$ cat config.mk
export PLATFORM = asap7
export DESIGN_NAME = writeback_arbiter_flat
export DESIGN_NICKNAME = d
export VERILOG_FILES = /design/src/rtl/writeback_arbiter_if.sv /design/src/rtl/writeback_arbiter.sv /design/src/flat_wrapper.sv
export SDC_FILE = /design/constraint.sdc
export NUM_CORES = 1
export LEC_CHECK = 0
export BUFFER_PORTS_ARGS = -buffer_cell BUFx2_ASAP7_75t_R
export CAP_MARGIN = 20
export CELL_PAD_IN_SITES_DETAIL_PLACEMENT = 1
export CELL_PAD_IN_SITES_GLOBAL_PLACEMENT = 2
export CORE_UTILIZATION = 29
export CORNER = TC
export DETAILED_ROUTE_END_ITERATION = 6
export PLACE_DENSITY_LB_ADDON = 0.1
export SYNTH_ARGS = -nofsm -noshare
export SYNTH_HDL_FRONTEND = slang
export SYNTH_SLANG_ARGS = --single-unit
$ cat constraint.sdc
# times in ps, capacitances in fF
create_clock -name clk -period 280 [get_ports clk]
set_input_delay 28 -clock clk [delete_from_list [all_inputs] [get_ports clk]]
set_output_delay 28 -clock clk [all_outputs]
set_load 3 [all_outputs]
$ cat src/rtl/writeback_arbiter_if.sv
// rtl/writeback_arbiter_if.sv - producer and register-file handshake bundle for writeback_arbiter
interface writeback_arbiter_if #(
    parameter int DATABITWIDTH    = 16,
    parameter int INPUTPORTCOUNT  = 4,
    parameter int PORTADDRWIDTH   = 2,
    parameter int REGADDRBITWIDTH = 4
) ();
    logic [INPUTPORTCOUNT-1:0]                      InputACK;
    logic [INPUTPORTCOUNT-1:0]                      InputREQ;
    logic [INPUTPORTCOUNT-1:0][DATABITWIDTH-1:0]    InputData;
    logic [INPUTPORTCOUNT-1:0][REGADDRBITWIDTH-1:0] InputAddr;
    logic                                           OutputACK;
    logic                                           OutputREQ;
    logic [DATABITWIDTH-1:0]                        OutputData;
    logic [REGADDRBITWIDTH-1:0]                     OutputAddr;
    logic [PORTADDRWIDTH-1:0]                       OutputPort;
    logic                                           Urgent;

    modport slave (
        input  InputACK, InputData, InputAddr, OutputREQ,
        output InputREQ, OutputACK, OutputData, OutputAddr, OutputPort, Urgent
    );

    modport master (
        output InputACK, InputData, InputAddr, OutputREQ,
        input  InputREQ, OutputACK, OutputData, OutputAddr, OutputPort, Urgent
    );
endinterface

$ cat src/rtl/writeback_arbiter.sv
// rtl/writeback_arbiter.sv - round-robin writeback arbiter with starvation override and one-entry output register
module writeback_arbiter #(
    parameter int DATABITWIDTH    = 16,
    parameter int INPUTPORTCOUNT  = 4,
    parameter int PORTADDRWIDTH   = 2,
    parameter int REGADDRBITWIDTH = 4,
    parameter int STARVELIMIT     = 7
) (
    input  logic              clk,
    input  logic              async_rst_n,
    input  logic              clk_en,
    writeback_arbiter_if.slave bus
);
    localparam logic [3:0] LIMIT = 4'(STARVELIMIT);

    logic                       out_valid;
    logic [DATABITWIDTH-1:0]    out_data;
    logic [REGADDRBITWIDTH-1:0] out_addr;
    logic [PORTADDRWIDTH-1:0]   out_port;
    logic [PORTADDRWIDTH-1:0]   last_grant;
    logic [3:0]                 wait_cnt [INPUTPORTCOUNT];

    logic                       load;
    logic                       any_ack;
    logic                       transfer;
    logic                       urgent_hit;
    logic                       urgent_any;
    logic [PORTADDRWIDTH-1:0]   urgent_sel;
    logic [PORTADDRWIDTH-1:0]   rr_sel;
    logic [PORTADDRWIDTH-1:0]   grant;
    logic [INPUTPORTCOUNT-1:0]  req;

    assign load     = clk_en && (!out_valid || bus.OutputREQ);
    assign any_ack  = |bus.InputACK;
    assign transfer = load && any_ack;

    // Both scans run downward so the last hit is the lowest index / nearest rotation step.
    always_comb begin
        urgent_hit = 1'b0;
        urgent_any = 1'b0;
        urgent_sel = '0;
        rr_sel     = '0;
        for (int i = INPUTPORTCOUNT - 1; i >= 0; i--) begin
            if (wait_cnt[i] == LIMIT) begin
                urgent_any = 1'b1;
                if (bus.InputACK[i]) begin
                    urgent_hit = 1'b1;
                    urgent_sel = PORTADDRWIDTH'(i);
                end
            end
        end
        for (int k = INPUTPORTCOUNT; k >= 1; k--) begin
            if (bus.InputACK[PORTADDRWIDTH'((int'(last_grant) + k) % INPUTPORTCOUNT)]) begin
                rr_sel = PORTADDRWIDTH'((int'(last_grant) + k) % INPUTPORTCOUNT);
            end
        end
        grant = urgent_hit ? urgent_sel : rr_sel;
    end

    always_comb begin
        req = '0;
        if (transfer) begin
            req[grant] = 1'b1;
        end
    end

    always_ff @(posedge clk or negedge async_rst_n) begin
        if (!async_rst_n) begin
            out_valid  <= 1'b0;
            out_data   <= '0;
            out_addr   <= '0;
            out_port   <= '0;
            last_grant <= PORTADDRWIDTH'(INPUTPORTCOUNT - 1);
            for (int i = 0; i < INPUTPORTCOUNT; i++) begin
                wait_cnt[i] <= '0;
            end
        end else if (clk_en) begin
            if (transfer) begin
                out_valid  <= 1'b1;
                out_data   <= bus.InputData[grant];
                out_addr   <= bus.InputAddr[grant];
                out_port   <= grant;
                last_grant <= grant;
            end else if (bus.OutputREQ) begin
                out_valid <= 1'b0;
            end
            // Waiting ports age even while the output is stalled.
            for (int i = 0; i < INPUTPORTCOUNT; i++) begin
                if (transfer && grant == PORTADDRWIDTH'(i)) begin
                    wait_cnt[i] <= '0;
                end else if (bus.InputACK[i]) begin
                    wait_cnt[i] <= (wait_cnt[i] >= LIMIT) ? LIMIT : wait_cnt[i] + 4'd1;
                end else begin
                    wait_cnt[i] <= '0;
                end
            end
        end
    end

    assign bus.InputREQ   = req;
    assign bus.OutputACK  = out_valid;
    assign bus.OutputData = out_data;
    assign bus.OutputAddr = out_addr;
    assign bus.OutputPort = out_port;
    assign bus.Urgent     = urgent_any;
endmodule

$ cat src/flat_wrapper.sv
// flat-port wrapper written by rule: the top's interface ports become plain ports
module writeback_arbiter_flat 
#(
    parameter int DATABITWIDTH    = 16,
    parameter int INPUTPORTCOUNT  = 4,
    parameter int PORTADDRWIDTH   = 2,
    parameter int REGADDRBITWIDTH = 4,
    parameter int STARVELIMIT     = 7
)
  (clk, async_rst_n, clk_en, bus_InputACK, bus_InputData, bus_InputAddr, bus_OutputREQ, bus_InputREQ, bus_OutputACK, bus_OutputData, bus_OutputAddr, bus_OutputPort, bus_Urgent);
  writeback_arbiter_if #(.DATABITWIDTH(DATABITWIDTH), .INPUTPORTCOUNT(INPUTPORTCOUNT), .PORTADDRWIDTH(PORTADDRWIDTH), .REGADDRBITWIDTH(REGADDRBITWIDTH)) bus_i ();
  input  logic clk;
  input  logic async_rst_n;
  input  logic clk_en;
  input wire logic [$bits(bus_i.InputACK)-1:0] bus_InputACK;
  input wire logic [$bits(bus_i.InputData)-1:0] bus_InputData;
  input wire logic [$bits(bus_i.InputAddr)-1:0] bus_InputAddr;
  input wire logic [$bits(bus_i.OutputREQ)-1:0] bus_OutputREQ;
  output wire logic [$bits(bus_i.InputREQ)-1:0] bus_InputREQ;
  output wire logic [$bits(bus_i.OutputACK)-1:0] bus_OutputACK;
  output wire logic [$bits(bus_i.OutputData)-1:0] bus_OutputData;
  output wire logic [$bits(bus_i.OutputAddr)-1:0] bus_OutputAddr;
  output wire logic [$bits(bus_i.OutputPort)-1:0] bus_OutputPort;
  output wire logic [$bits(bus_i.Urgent)-1:0] bus_Urgent;
  assign bus_i.InputACK = bus_InputACK;
  assign bus_i.InputData = bus_InputData;
  assign bus_i.InputAddr = bus_InputAddr;
  assign bus_i.OutputREQ = bus_OutputREQ;
  assign bus_InputREQ = bus_i.InputREQ;
  assign bus_OutputACK = bus_i.OutputACK;
  assign bus_OutputData = bus_i.OutputData;
  assign bus_OutputAddr = bus_i.OutputAddr;
  assign bus_OutputPort = bus_i.OutputPort;
  assign bus_Urgent = bus_i.Urgent;
  writeback_arbiter #(.DATABITWIDTH(DATABITWIDTH), .INPUTPORTCOUNT(INPUTPORTCOUNT), .PORTADDRWIDTH(PORTADDRWIDTH), .REGADDRBITWIDTH(REGADDRBITWIDTH), .STARVELIMIT(STARVELIMIT)) u_core (.clk(clk), .async_rst_n(async_rst_n), .clk_en(clk_en), .bus(bus_i));
endmodule
Yosys cells after proc, flatten, opt, wreduce, memory -nomap -nowiden
Index checks and enable logic that the tools add are counted.
- bits of input ports: 88
- register bits after elaboration: 41
- output and inout bits: 28
- magnitude comparators: 10
- multiplexer cells: 58
- add/sub/neg operators: 8
- equality and inequality tests: 7
- reduce and logical (&&, ||, !) cells: 14
- operators with widths (cell ; number):
    $mux W4 ; 14
    $bmux W16 S2 ; 1
    $mux W2 ; 13
    $mux W1 ; 23
    $add A4 B1 Y4 const B ; 4
    $eq A4 B3 Y1 const B ; 4
    $ge A4 B3 Y1 const B ; 4
    $lt A2 B4 Y1 const B ; 4
    $mux W16 ; 1
    $bmux W1 S2 ; 4
    $bmux W4 S2 ; 1
    $logic_and A1 B1 Y1 ; 7
    $add A2 B1 Y2 const B ; 2
    $add A2 B2 Y2 const B ; 2
    $eq A2 B2 Y1 const B ; 2
    $reduce_and A2 Y1 ; 2
    $reduce_or A4 Y1 ; 1
    $lt A2 B3 Y1 const B ; 1
    $demux W1 S2 ; 1
    $eq A2 B1 Y1 const B ; 1
    $ge A2 B1 Y1 const B ; 1
    $logic_not A2 Y1 ; 1
    $reduce_bool A2 Y1 ; 1
    $logic_not A1 Y1 ; 1
    $logic_or A1 B1 Y1 ; 1

Logic depth before layout (Yosys ltp)
Gate-level depths: netlist of the first run.
- depth in word-level cells: 14
- depth in mapped cells: 10
- gate-level depth less buffers: 7

Least setup slack after synthesis of the first run
No wires, ideal clock.
- path kind: register to register
- from: register u_core.wait_cnt[6] (netlist name)
- to: register u_core.out_data[10], in the netlist u_core.bus.OutputData[10]
- clock period less this slack: 318.6 ps
- cell stages (with the launch flop): 9
- library setup time: 28.4 ps
- data arrival time: 290.2 ps
- required time: 251.6 ps
- slack: -38.6 ps
- cells stage by stage: DFFASRHQNx1 -> NOR3x2 -> AND2x2 -> OR4x1 -> OA211x2 -> NAND2x2 -> BUFx4f -> AOI21x1 -> AOI221x1
- longest elaborated chain between the ends: 9
- elaborated cells between the ends (all ways): 14
- those cells by class: eq/ne (1); mux (13)
- RTL lines (what ; line ; text):
    start: declaration ; writeback_arbiter.sv:21 ; logic [3:0] wait_cnt [INPUTPORTCOUNT];
    start signal: indexed assignment ; writeback_arbiter.sv:92 ; wait_cnt[i] <= (wait_cnt[i] >= LIMIT) ? LIMIT : wait_cnt[i] + 4'd1;
    $eq A4 B3 Y1 (*) ; writeback_arbiter.sv:44 ; if (wait_cnt[i] == LIMIT) begin
    $mux W2 / $mux W1 (equally long branches) ; writeback_arbiter.sv:44 ;
    $mux W2 / $mux W1 (equally long branches) ; writeback_arbiter.sv:46 ; if (bus.InputACK[i]) begin
    $mux W2 / $mux W1 (equally long branches) ; writeback_arbiter.sv:44 ;
    $mux W2 / $mux W1 (equally long branches) ; writeback_arbiter.sv:46 ;
    $mux W2 / $mux W1 (equally long branches) ; writeback_arbiter.sv:44 ;
    $mux W2 (*) ; writeback_arbiter.sv:57 ; grant = urgent_hit ? urgent_sel : rr_sel;
    $bmux W16 S2 (*) ; writeback_arbiter.sv:80 ; out_data <= bus.InputData[grant];
    $mux W16 (implied by the code) (*) ; writeback_arbiter.sv:80 ;
    end signal: assignment ; writeback_arbiter.sv:80 ;
    end: declaration ; writeback_arbiter.sv:17 ; logic [DATABITWIDTH-1:0] out_data;
Every way passes the cells marked *; elsewhere a longest branch is shown, timed or not. The select of a mux whose other input is x is not followed.
A chain may end at the register's enable or synchronous reset.

Final worst setup path of the first run
- from: register u_core.last_grant[1]
- to: output port bus_InputREQ[2]
- longest elaborated chain between the ends: 14
- elaborated cells between the ends (all ways): 27
- those cells by class: add/sub (4); order compare (2); mux (20); reduce/logical (1)
- RTL lines (what ; line ; text):
    start: declaration ; writeback_arbiter.sv:20 ; logic [PORTADDRWIDTH-1:0] last_grant;
    start signal: assignment ; writeback_arbiter.sv:73 ; last_grant <= PORTADDRWIDTH'(INPUTPORTCOUNT - 1);
    start signal: assignment ; writeback_arbiter.sv:83 ; last_grant <= grant;
    $add A2 B1 Y2 ; writeback_arbiter.sv:53, writeback_arbiter.sv:54 ;
    $bmux W1 S2 ; writeback_arbiter.sv:53 ; if (bus.InputACK[PORTADDRWIDTH'((int'(last_grant) + k) % INPUTPORTCOUNT)]) begin
    $mux W1 (implied by the code) (2 in series) ; writeback_arbiter.sv:53 ;
    $mux W2 (3 in series) ; writeback_arbiter.sv:53 ;
    $mux W2 (*) ; writeback_arbiter.sv:53 ;
    $mux W2 (*) ; writeback_arbiter.sv:57 ;
    $lt A2 B3 Y1 (implied by the code) / $ge A2 B1 Y1 (equally long branches) ; writeback_arbiter.sv:63 ; req[grant] = 1'b1;
    $logic_and A1 B1 Y1 (implied by the code) ; writeback_arbiter.sv:63 ;
    $mux W1 (implied by the code) ; writeback_arbiter.sv:63 ;
    $demux W1 S2 (*) ; writeback_arbiter.sv:63 ;
    $mux W4 (*) ; writeback_arbiter.sv:62 ; if (transfer) begin
    end: declaration ; flat_wrapper.sv:19 ; output wire logic [$bits(bus_i.InputREQ)-1:0] bus_InputREQ;
Marked as above.

==> metrics.md, run 1 <==
| Metric | Value |
|---|---|
| Outcome | `finished, violations left` |
| Failing checks | `negative setup slack` |
| Detail Route Antenna Nets | `0` |
| Layout Nets | `633` |
| Sequential area share after synthesis | `34.3%` |
| Tot GR Track Use | `7.91%` |
| # rows | `between 40 and 50` |
| Crit share post-route | `129%` |
| RSZ-0062 raised after global routing | `true` |
| Global-route wire length before repair | `1930 µm` |
| Synthesis-to-layout area growth | `59.8%` |
| Clk buf depth | `2` |
| Slowest CP cell | `DFFASRHQNx1` |
| Core area | `between 100 and 150 µm²` |
| Clock Latency Late Sink | `58 ps` |
| 1st-iter DRT viols | `33` |
| Hold depth | `4` |
| CP Capture Type | `output pin` |
| Die width | `between 10 and 15 µm` |
| Hold violation count in the final report | `0` |
| Initial core utilization | `~30%` |
| Via/cell ratio | `~6.0` |
| Total CTS buffers | `5` |
| I/O pin cnt | `roughly 120` |
| Crit Path Class | `reg -> out` |
| CP max stage delay | `77 ps` |
| DRT Pass-1 Iters | `3` |
| Worst vdd ir | `3.32 mV` |
| Cell family with most CP delay | `compound AO/OA/AOI/OAI gates` |
| Diode count | `0` |
| CTS tree | `built` |
| Slew @ Worst Pin | `around 110 ps` |
| Max-slew headroom | `approximately two thirds` |
| Chip height | `about 14 µm` |
| Clock Skew | `3.41 ps` |
| Gate Count Post-Synth | `about 280` |
| Tmin final | `360 ps` |
| DP HPWL | `between 900 and 1000 µm` |
| CTS root buffer | `BUFx4` |
| CP Buf/Inv Count | `2` |
| Critical path depth | `8` |
| DRC Markers | `0` |
| Hold WC Path Type | `in -> reg` |
| Vias in the first global route | `around 3.9k` |
| Static Leakage | `between 40 and 50 nW` |
| Post-synth top area cell | `DFFASRHQNx1` |
| Arr. time, crit path | `between 300 and 400 ps` |
| MaxCap Viol Count | `0` |
| Synth top area cells | `DFFASRHQNx1 34%, AOI211x1 10%, AOI221x1 10%` |
| Wirelength per Cell | `1.94 µm` |
| I/O Buffers | `approximately 120` |
| Yosys cell types | `31` |
| Final WL | `1230 µm` |
| Final Core Density | `47.6%` |
| Reg2reg path depth | `12` |
| Maximum clock rate | `about 2800 MHz` |
| Post-synthesis register bit count | `37` |
| RePlAce Congestion | `between 0.5 and 0.6` |
| Clk slew on worst S/H paths | `~24 ps` |
| Layout cell share with drive strength beyond 1 | `between 50% and 60%` |
| Htree depth | `2` |
| Synth warn | `1` |
| Crit path cell chain | `AND2x2 -> AO21x1 -> AO221x1 -> AO32x2 -> BUFx6f -> AND2x6 -> NOR2x2 -> BUFx6f` |
| Synthesized area per cell | `between 0.1 and 0.15 µm²` |
| CP required | `approximately 250 ps` |
| Finished Cell Area | `~65 µm²` |
| Via Count | `3791` |
| Grt total ovfl | `0` |
| CTS sink count | `37` |
| Synth async-reset ratio | `100%` |
| Worst-path fanout max | `5` |
| Largest net degree at the start of global routing | `24` |
| Ys flop type | `DFFASRHQNx1` |
| Startpoint types | `register` |
| Cell mode on critical path | `BUFx6f` |
| DP Area | `between 50 and 60 µm²` |
| Setup ws final | `-79.9 ps` |
| # setup viols final | `39` |
| Post-synth top area share | `between 30% and 40%` |
| Mapped Area | `roughly 41 µm²` |
| Final Slew Violations | `0` |
| DIE AREA | `around 190 µm²` |
| PwrDens | `15800 nW/µm²` |
[tightest hold or removal path, stage by stage]
cell and delay, ps:
BUFx2 15, AND3x1 14, AOI211x1 10, AOI221x1 11
[layout by cell type (no fill, tap or decap), types with 20 or more instances in the layout]
cell           n
NAND2x1       27
AND3x1        25
DFFASRHQNx1   37
AOI211x1      24
AOI221x1      20
INVx1         31
AOI21x1       20
BUFx2        174
BUFx3         50
TIEHIx1       37
[per-stage QoR]
step,std cells,setup TNS [ps],total power (W),hold WS [ps],setup WS [ps]
final,632,-2388,0.00103,3.91,-79.9
after global routing,632,-2638,0.00108,2.68,-88.5
after CTS,625,-2035,0.00100,2.15,-83.6
after detailed placement,541,-1229,0.000806,51.4,-38.1
after global placement,541,-1112,0.000804,50.0,-34.5
after floorplan,314,-1014,0.000640,1.33,-36.3
[registers in the layout, indices dropped and copies added, names as in the netlist]
name / cells
u_core.bus.OutputACK: 1
u_core.bus.OutputAddr: 4
u_core.bus.OutputData: 16
u_core.bus.OutputPort: 2
u_core.last_grant: 2
u_core.wait_cnt: 12
[report_power, final]
group	switching (W)	internal, W	total [W]
Combinational	0.000317	0.000331	0.000648
Sequential	0.0000474	0.000232	0.000279
Clock	0.0000592	0.0000474	0.000107
[logic make-up after synthesis]
logic type | count (synthesis) | synth area share, %
compound gates | 101 | 36.6
buf+inv | 56 | 10.1
flops | 37 | 34.3
other cells | 1 | 0.107
simple gates | 83 | 19.0
[what timing repair did]
action,CTS,global route
hold buffers,64,0
endpoints found under the setup margin,38,40
endpoints found under the hold margin,42,0
cloned,0,1
setup buffers,13,8
pin swaps,15,18
gates resized for setup,27,22
[final timing paths]
check | slack [ps] | startpoint | end
setup / recovery | -80 | u_core.last_grant[1]$_DFFE_PN1P_ | bus_InputREQ[2]
hold / removal | 4 | bus_InputData[30] | u_core.bus.OutputData[14]$_DFFE_PN0P_
setup reg to reg | -76 | u_core.last_grant[1]$_DFFE_PN1P_ | u_core.bus.OutputData[4]$_DFFE_PN0P_
hold reg to reg | 55 | u_core.bus.OutputPort[1]$_DFFE_PN0P_ | u_core.bus.OutputPort[1]$_DFFE_PN0P_
max in group asynchronous | 195 | async_rst_n | u_core.bus.OutputData[5]$_DFFE_PN0P_
min in group asynchronous | 13 | async_rst_n | u_core.bus.OutputAddr[1]$_DFFE_PN0P_
[cells in the mapped netlist (2+ instances only)]
| cell | number |
|---|---|
| BUFx2 | 8 |
| OAI21x1 | 12 |
| OA21x2 | 8 |
| OR4x1 | 3 |
| AOI22x1 | 3 |
| NOR2x1 | 13 |
| NAND2x2 | 2 |
| AO21x1 | 4 |
| AND3x1 | 25 |
| BUFx3 | 6 |
| BUFx4f | 2 |
| INVx1 | 31 |
| AND2x2 | 6 |
| BUFx6f | 8 |
| OA211x2 | 2 |
| OAI22x1 | 4 |
| AOI21x1 | 20 |
| NAND2x1 | 29 |
| AO22x1 | 2 |
| AOI211x1 | 24 |
| DFFASRHQNx1 | 37 |
| AOI221x1 | 20 |
[metal layers]
metal	track usage, %	share of wire (%)	wire, µm
M2	16.4	38	463
M3	15.7	48	592
M4	2.87	6.7	82
M5	3.85	7.0	86
M6	0	0	0
M7	0	0	0
[layout make-up]
| type | instances | area (µm²) |
|---|---|---|
| Multi-Input combinational cell | 184 | 23.2 |
| Sequential cell | 37 | 14.0 |
| Clock inverter | 2 | 0.160 |
| Timing Repair Buffer | 249 | 21.8 |
| Fill cell | 977 | 71.9 |
| Tap cell | 86 | 2.51 |
| Inverter | 31 | 1.36 |
| Tie cell | 37 | 1.62 |
| Clock buffer | 6 | 0.685 |
No activity file was read; power rests on OpenSTA's default activity.
==> run 2: changes to the inputs <==
--- a/config.mk
+++ b/config.mk
@@ -5,6 +5,7 @@
 export SDC_FILE = /design/constraint.sdc
 export NUM_CORES = 1
 export LEC_CHECK = 0
+export ABC_CLOCK_PERIOD_IN_PS = 280
 export BUFFER_PORTS_ARGS = -buffer_cell BUFx2_ASAP7_75t_R
 export CAP_MARGIN = 20
 export CELL_PAD_IN_SITES_DETAIL_PLACEMENT = 1
@@ -13,6 +14,7 @@
 export CORNER = TC
 export DETAILED_ROUTE_END_ITERATION = 6
 export PLACE_DENSITY_LB_ADDON = 0.1
+export RECOVER_POWER = 50
 export SYNTH_ARGS = -nofsm -noshare
 export SYNTH_HDL_FRONTEND = slang
 export SYNTH_SLANG_ARGS = --single-unit
==> metrics.md, run 2 (synthesized netlist as in run 1, its figures left out) <==
| Metric | Value |
|---|---|
| Detail Route Antenna Nets | `0` |
| I/O Buffers | `about 120` |
| Vias in the first global route | `3906` |
| Max FFs per register | `16` |
| FF+latch area | `14.0 µm²` |
| Commonest cells after routing, fill and taps aside | `175 x BUFx2, 49 x BUFx3, 37 x DFFASRHQNx1, 37 x TIEHIx1, 31 x INVx1` |
| Multi-input logic area | `roughly 23 µm²` |
| Tmin final | `between 300 and 400 ps` |
| Maximum clock rate | `~2800 MHz` |
| Hold violation count in the final report | `0` |
| Htree depth | `2` |
| Layout cell share with drive strength beyond 1 | `about 52%` |
| Most common cell after layout, fill and taps aside | `BUFx2` |
| RePlAce Congestion | `approximately 0.56` |
| Worst-path fanout max | `5` |
| Clk buf depth | `2` |
| PwrDens | `15800 nW/µm²` |
| DRC Markers | `0` |
| Die width | `roughly 14 µm` |
| Tot Pwr | `roughly 0.0010 W` |
| CTS sink count | `37` |
| I/O pin cnt | `roughly 120` |
| DP Area | `about 56 µm²` |
| 1st-iter DRT viols | `33` |
| Grt total ovfl | `0` |
| Max-slew headroom | `roughly two thirds` |
| Worst vdd ir | `between 3 and 4 mV` |
| Hold WC Path Type | `in -> reg` |
| Slew @ Worst Pin | `between 100 and 150 ps` |
| Global-route wire length before repair | `about 1900 µm` |
| DRT Pass-1 Iters | `3` |
| Diode count | `0` |
| Synthesis-to-layout area growth | `59.8%` |
| Clk slew on worst S/H paths | `24 ps` |
| Setup ws final | `-79.9 ps` |
| Outcome | `finished, violations left` |
| Chip height | `between 10 and 15 µm` |
| Failing checks | `negative setup slack` |
| Final WL | `around 1200 µm` |
| CP Capture Type | `output pin` |
| RSZ-0062 raised after global routing | `true` |
| Static Leakage | `~50 nW` |
| Via Count | `about 3.8k` |
| Clock Skew | `about 3.4 ps` |
| Crit Path Class | `reg -> out` |
| DP HPWL | `between 900 and 1000 µm` |
| Layout Nets | `~630` |
| Startpoint types | `register` |
| Core area | `approximately 140 µm²` |
| Tot GR Track Use | `between 7 and 8%` |
| CP required | `about 250 ps` |
| CTS tree | `built` |
| Clock Latency Late Sink | `about 58 ps` |
| Crit share post-route | `129%` |
| Filler cell count | `approximately 980` |
| Largest net degree at the start of global routing | `24` |
| # setup viols final | `39` |
| Via/cell ratio | `6.00` |
| Total CTS buffers | `5` |
| Initial core utilization | `approximately 30%` |
| MaxCap Viol Count | `0` |
| Arr. time, crit path | `~330 ps` |
| Finished Cell Area | `around 65 µm²` |
| DIE AREA | `slightly below 200 µm²` |
| CTS root buffer | `BUFx4` |
| Wirelength per Cell | `~1.9 µm` |
| Final Slew Violations | `0` |
| # rows | `43` |
-- run 2: changes by cell type in the layout (fill, tap and decap cells not counted) --
cell,change
BUFx2,+1
BUFx3,-1
-- run 2: cell type report --
cell class	instances	share of cell area, %
clock buffer	6	1.05
clock inverter	2	0.245
inverter	31	2.07
multi-input combinational	184	35.5
sequential	37	21.4
tap	86	3.84
tie	37	2.47
timing repair buffer	249	33.4
-- run 2: what timing repair did --
action                                  in CTS  in global routing
gates cloned                                 0                  1
gates resized for setup                     27                 22
setup buffers                               13                  8
hold buffers                                64                  0
endpoints found under the hold margin       42                  0
endpoints found under the setup margin      38                 40
pin swaps                                   15                 18
-- run 2: metal layers --
| layer | part of all wire (%) | wire length, µm | vias to the layer above | global-route usage (%) |
|---|---|---|---|---|
| M1 | - | - | 1486 | - |
| M2 | 38 | 463 | 2048 | 16.4 |
| M3 | 48 | 592 | 179 | 15.7 |
| M4 | 6.7 | 82 | 78 | 2.87 |
| M5 | 7.0 | 86 | 0 | 3.85 |
| M6 | 0 | 0 | 0 | 0 |
| M7 | 0 | 0 | - | 0 |
-- run 2: report_power, final --
group / internal, W / total [W] / switching (W)
clock: 0.0000474 / 0.000107 / 0.0000592
sequential: 0.000232 / 0.000279 / 0.0000474
combinational: 0.000331 / 0.000648 / 0.000317
-- run 2: metrics by stage --
step           std cells  setup TNS (ps)  setup slack [ps]  utilization (%)  hold slack (ps)
2_1_floorplan        314           -1014             -36.3                -             1.33
3_3_place_gp         541           -1112             -34.5             40.8             50.0
3_5_place_dp         541           -1229             -38.1             40.8             51.4
4_1_cts              625           -2035             -83.6             46.6             2.15
5_1_grt              632           -2638             -88.5             47.6             2.68
6_report             632           -2388             -79.9             47.6             3.91
-- run 2: critical path, cell delays in order (launching register included) --
cell and delay, ps:
DFFASRHQNx1 77, AND2x2 30, AO21x1 22, AO221x1 28
AO32x2 41, BUFx6f 21, AND2x6 25, NOR2x2 11
BUFx6f 17
-- run 2: path summary, 6_finish.rpt --
kind	start	to	slack, ps	cells after the start
max in group asynchronous	async_rst_n	u_core.bus.OutputData[5]$_DFFE_PN0P_	185	4
hold reg to reg	u_core.bus.OutputPort[1]$_DFFE_PN0P_	u_core.bus.OutputPort[1]$_DFFE_PN0P_	55	1
setup reg to reg	u_core.last_grant[1]$_DFFE_PN1P_	u_core.bus.OutputData[4]$_DFFE_PN0P_	-76	12
hold / removal	bus_InputData[30]	u_core.bus.OutputData[14]$_DFFE_PN0P_	4	4
setup / recovery	u_core.last_grant[1]$_DFFE_PN1P_	bus_InputREQ[2]	-80	8
min in group asynchronous	async_rst_n	u_core.bus.OutputAddr[1]$_DFFE_PN0P_	12	3
==> run 3: changes to the inputs <==
--- a/config.mk
+++ b/config.mk
@@ -5,6 +5,7 @@
 export SDC_FILE = /design/constraint.sdc
 export NUM_CORES = 1
 export LEC_CHECK = 0
+export ABC_AREA = 1
 export ABC_CLOCK_PERIOD_IN_PS = 280
 export BUFFER_PORTS_ARGS = -buffer_cell BUFx2_ASAP7_75t_R
 export CAP_MARGIN = 20
==> metrics.md, run 3 <==
| Metric | Value |
|---|---|
| RePlAce Congestion | `roughly 0.55` |
| Post-synthesis register bit count | `37` |
| Commonest cells after routing, fill and taps aside | `114 x BUFx2, 103 x INVx1, 87 x AOI21x1` |
| MaxCap Viol Count | `0` |
| Startpoint types | `register` |
| Grt total ovfl | `0` |
| Outcome | `finished, violations left` |
| Top Metal Used | `M5` |
| CP required | `252 ps` |
| Mapped Area | `49.6 µm²` |
| Die width | `between 15 and 20 µm` |
| CTS sink count | `37` |
| Final Slew Violations | `0` |
| TNS Setup | `-3718 ps` |
| DP HPWL | `1100 µm` |
| Synth top cells by count | `105 x INVx1, 87 x AOI21x1, 63 x NAND2x1` |
| DRC Markers | `0` |
| # rows | `48` |
| Tot GR Track Use | `under 10%` |
| I/O Buffers | `between 100 and 150` |
| Gate Count Post-Synth | `about 450` |
| Most common cell in the netlist | `INVx1` |
| Crit Path Class | `reg -> out` |
| Ys flop type | `DFFASRHQNx1` |
| Clk slew on worst S/H paths | `about 23 ps` |
| Max FFs per register | `16` |
| Hold WC Path Type | `in -> async` |
| Layout cell share with drive strength beyond 1 | `between 40% and 50%` |
| Clock Skew | `between 2 and 3 ps` |
| Slew @ Worst Pin | `about 120 ps` |
| Diode count | `0` |
| Synth warn | `1` |
| # setup viols final | `41` |
| M4 WL post-DR | `slightly above 100 µm` |
| Post-synth top area cell | `DFFASRHQNx1` |
| Core area | `between 150 and 200 µm²` |
| Final WL | `~1400 µm` |
| Total CTS buffers | `5` |
| Setup ws final | `-119 ps` |
| Htree depth | `2` |
| CTS root buffer | `BUFx4` |
| 1st-iter DRT viols | `60` |
| Clk buf depth | `2` |
| Sequential area share after synthesis | `roughly 28%` |
| Maximum clock rate | `about 2500 MHz` |
| Crit share post-route | `143%` |
| Hold Slack | `between 1.5 and 2 ps` |
| CP Capture Type | `output pin` |
| Via Count | `4425` |
| Max-slew headroom | `63.6%` |
| Global-route wire length before repair | `about 2300 µm` |
| Chip height | `15.1 µm` |
| Synthesis-to-layout area growth | `48.9%` |
| Hold violation count in the final report | `0` |
| Worst-path fanout max | `5` |
| Initial core utilization | `between 20% and 30%` |
| Failing checks | `negative setup slack` |
| Placed insts | `between 700 and 800` |
| Arr. time, crit path | `371 ps` |
| I/O pin cnt | `between 100 and 150` |
| Synthesized area per cell | `approximately 0.11 µm²` |
| Detail Route Antenna Nets | `0` |
| Most common cell after layout, fill and taps aside | `BUFx2` |
| Via/cell ratio | `roughly 5.6` |
| Synth top area cells | `DFFASRHQNx1 28%, AOI21x1 20%, NAND2x1 11%` |
| DIE AREA | `~230 µm²` |
| Layout Nets | `781` |
| Wirelength per Cell | `approximately 1.8 µm` |
| Fin cells | `just under 800` |
| CTS tree | `built` |
| Yosys cell types | `25` |
| Wl on M2 | `approximately 550 µm` |
| RSZ-0062 raised after global routing | `true` |
| Post-synth top area share | `about 28%` |
| Synth async-reset ratio | `100%` |
| Clock Latency Late Sink | `around 57 ps` |
| Largest net degree at the start of global routing | `26` |
| DRT Pass-1 Iters | `3` |
| Vias in the first global route | `approximately 4.8k` |
| Tmin final | `399 ps` |
| Final Core Density | `43.8%` |
| Routed M3 length | `707 µm` |
[run 3: area by class of cell]
type                       count  area [µm²]
fill                        1248        94.9
multi-input combinational    280        29.2
timing repair buffer         222        20.5
sequential                    37        14.0
inverter                     110        4.93
tap                           96        2.80
tie                           37        1.62
clock buffer                   6       0.685
clock inverter                 1      0.0875
[run 3: per-stage QoR]
stage | area (µm²) | setup WS [ps]
2_1_floorplan | 51.6 | -73.6
5_1_grt | 73.8 | -134
3_3_place_gp | 67.4 | -76.1
6_report | 73.8 | -119
4_1_cts | 72.7 | -122
3_5_place_dp | 67.4 | -87.3
[run 3: path summary, 6_finish.rpt]
check | from | endpoint | slack, ps | cells past startpoint
worst min register to register | u_core.bus.OutputData[3]$_DFFE_PN0P_ | u_core.bus.OutputData[3]$_DFFE_PN0P_ | 69 | 3
worst max-delay path | u_core.last_grant[0]$_DFFE_PN1P_ | bus_InputREQ[1] | -119 | 11
min in group clk | bus_InputData[46] | u_core.bus.OutputData[14]$_DFFE_PN0P_ | 7 | 5
worst min-delay path | async_rst_n | u_core.bus.OutputPort[1]$_DFFE_PN0P_ | 2 | 2
worst max register to register | u_core.last_grant[0]$_DFFE_PN1P_ | u_core.bus.OutputData[6]$_DFFE_PN0P_ | -110 | 14
max in group asynchronous | async_rst_n | u_core.bus.OutputData[11]$_DFFE_PN0P_ | 184 | 3
[run 3: kinds of logic (layout without fill, tap and decap cells)]
kind of cell / Yosys count / in the layout / synth area share [%]
AO/OA/AOI/OAI: 133 / 133 / 30.4
XOR/XNOR: 2 / 2 / 0.706
buffers and inverters: 129 / 339 / 13.9
flip-flops: 37 / 37 / 28.3
other: 1 / 37 / 0.0882
AND/OR/NAND/NOR: 145 / 145 / 26.6
[run 3: per-layer routing]
layer,up-vias,GRT usage (%)
M4,67,2.98
M2,2363,16.6
M7,-,0
M1,1805,-
M6,0,0
M5,0,2.75
M3,190,16.4
[run 3: worst max-delay path, stage by stage, from the launching register on]
cell and delay, ps:
DFFASRHQNx1 74, BUFx6f 29, XNOR2x1 30, OAI21x1 27, NAND2x2 26, NAND2x2 13
BUFx3 19, AOI21x1 12, OAI21x1 19, BUFx6f 24, AND2x4 20, BUFx6f 18
[run 3: repair_timing]
item                                    CTS  global route
gates resized for setup                  43            20
hold endpoints to repair                 22             0
pin swaps                                16            28
setup buffers                            22             9
gates cloned                              4             2
endpoints found under the setup margin   41            41
hold buffers                              3             0
Power of run 3 is not shown: default switching activity piles up to over one toggle a cycle in this logic, so the estimate is an artifact.
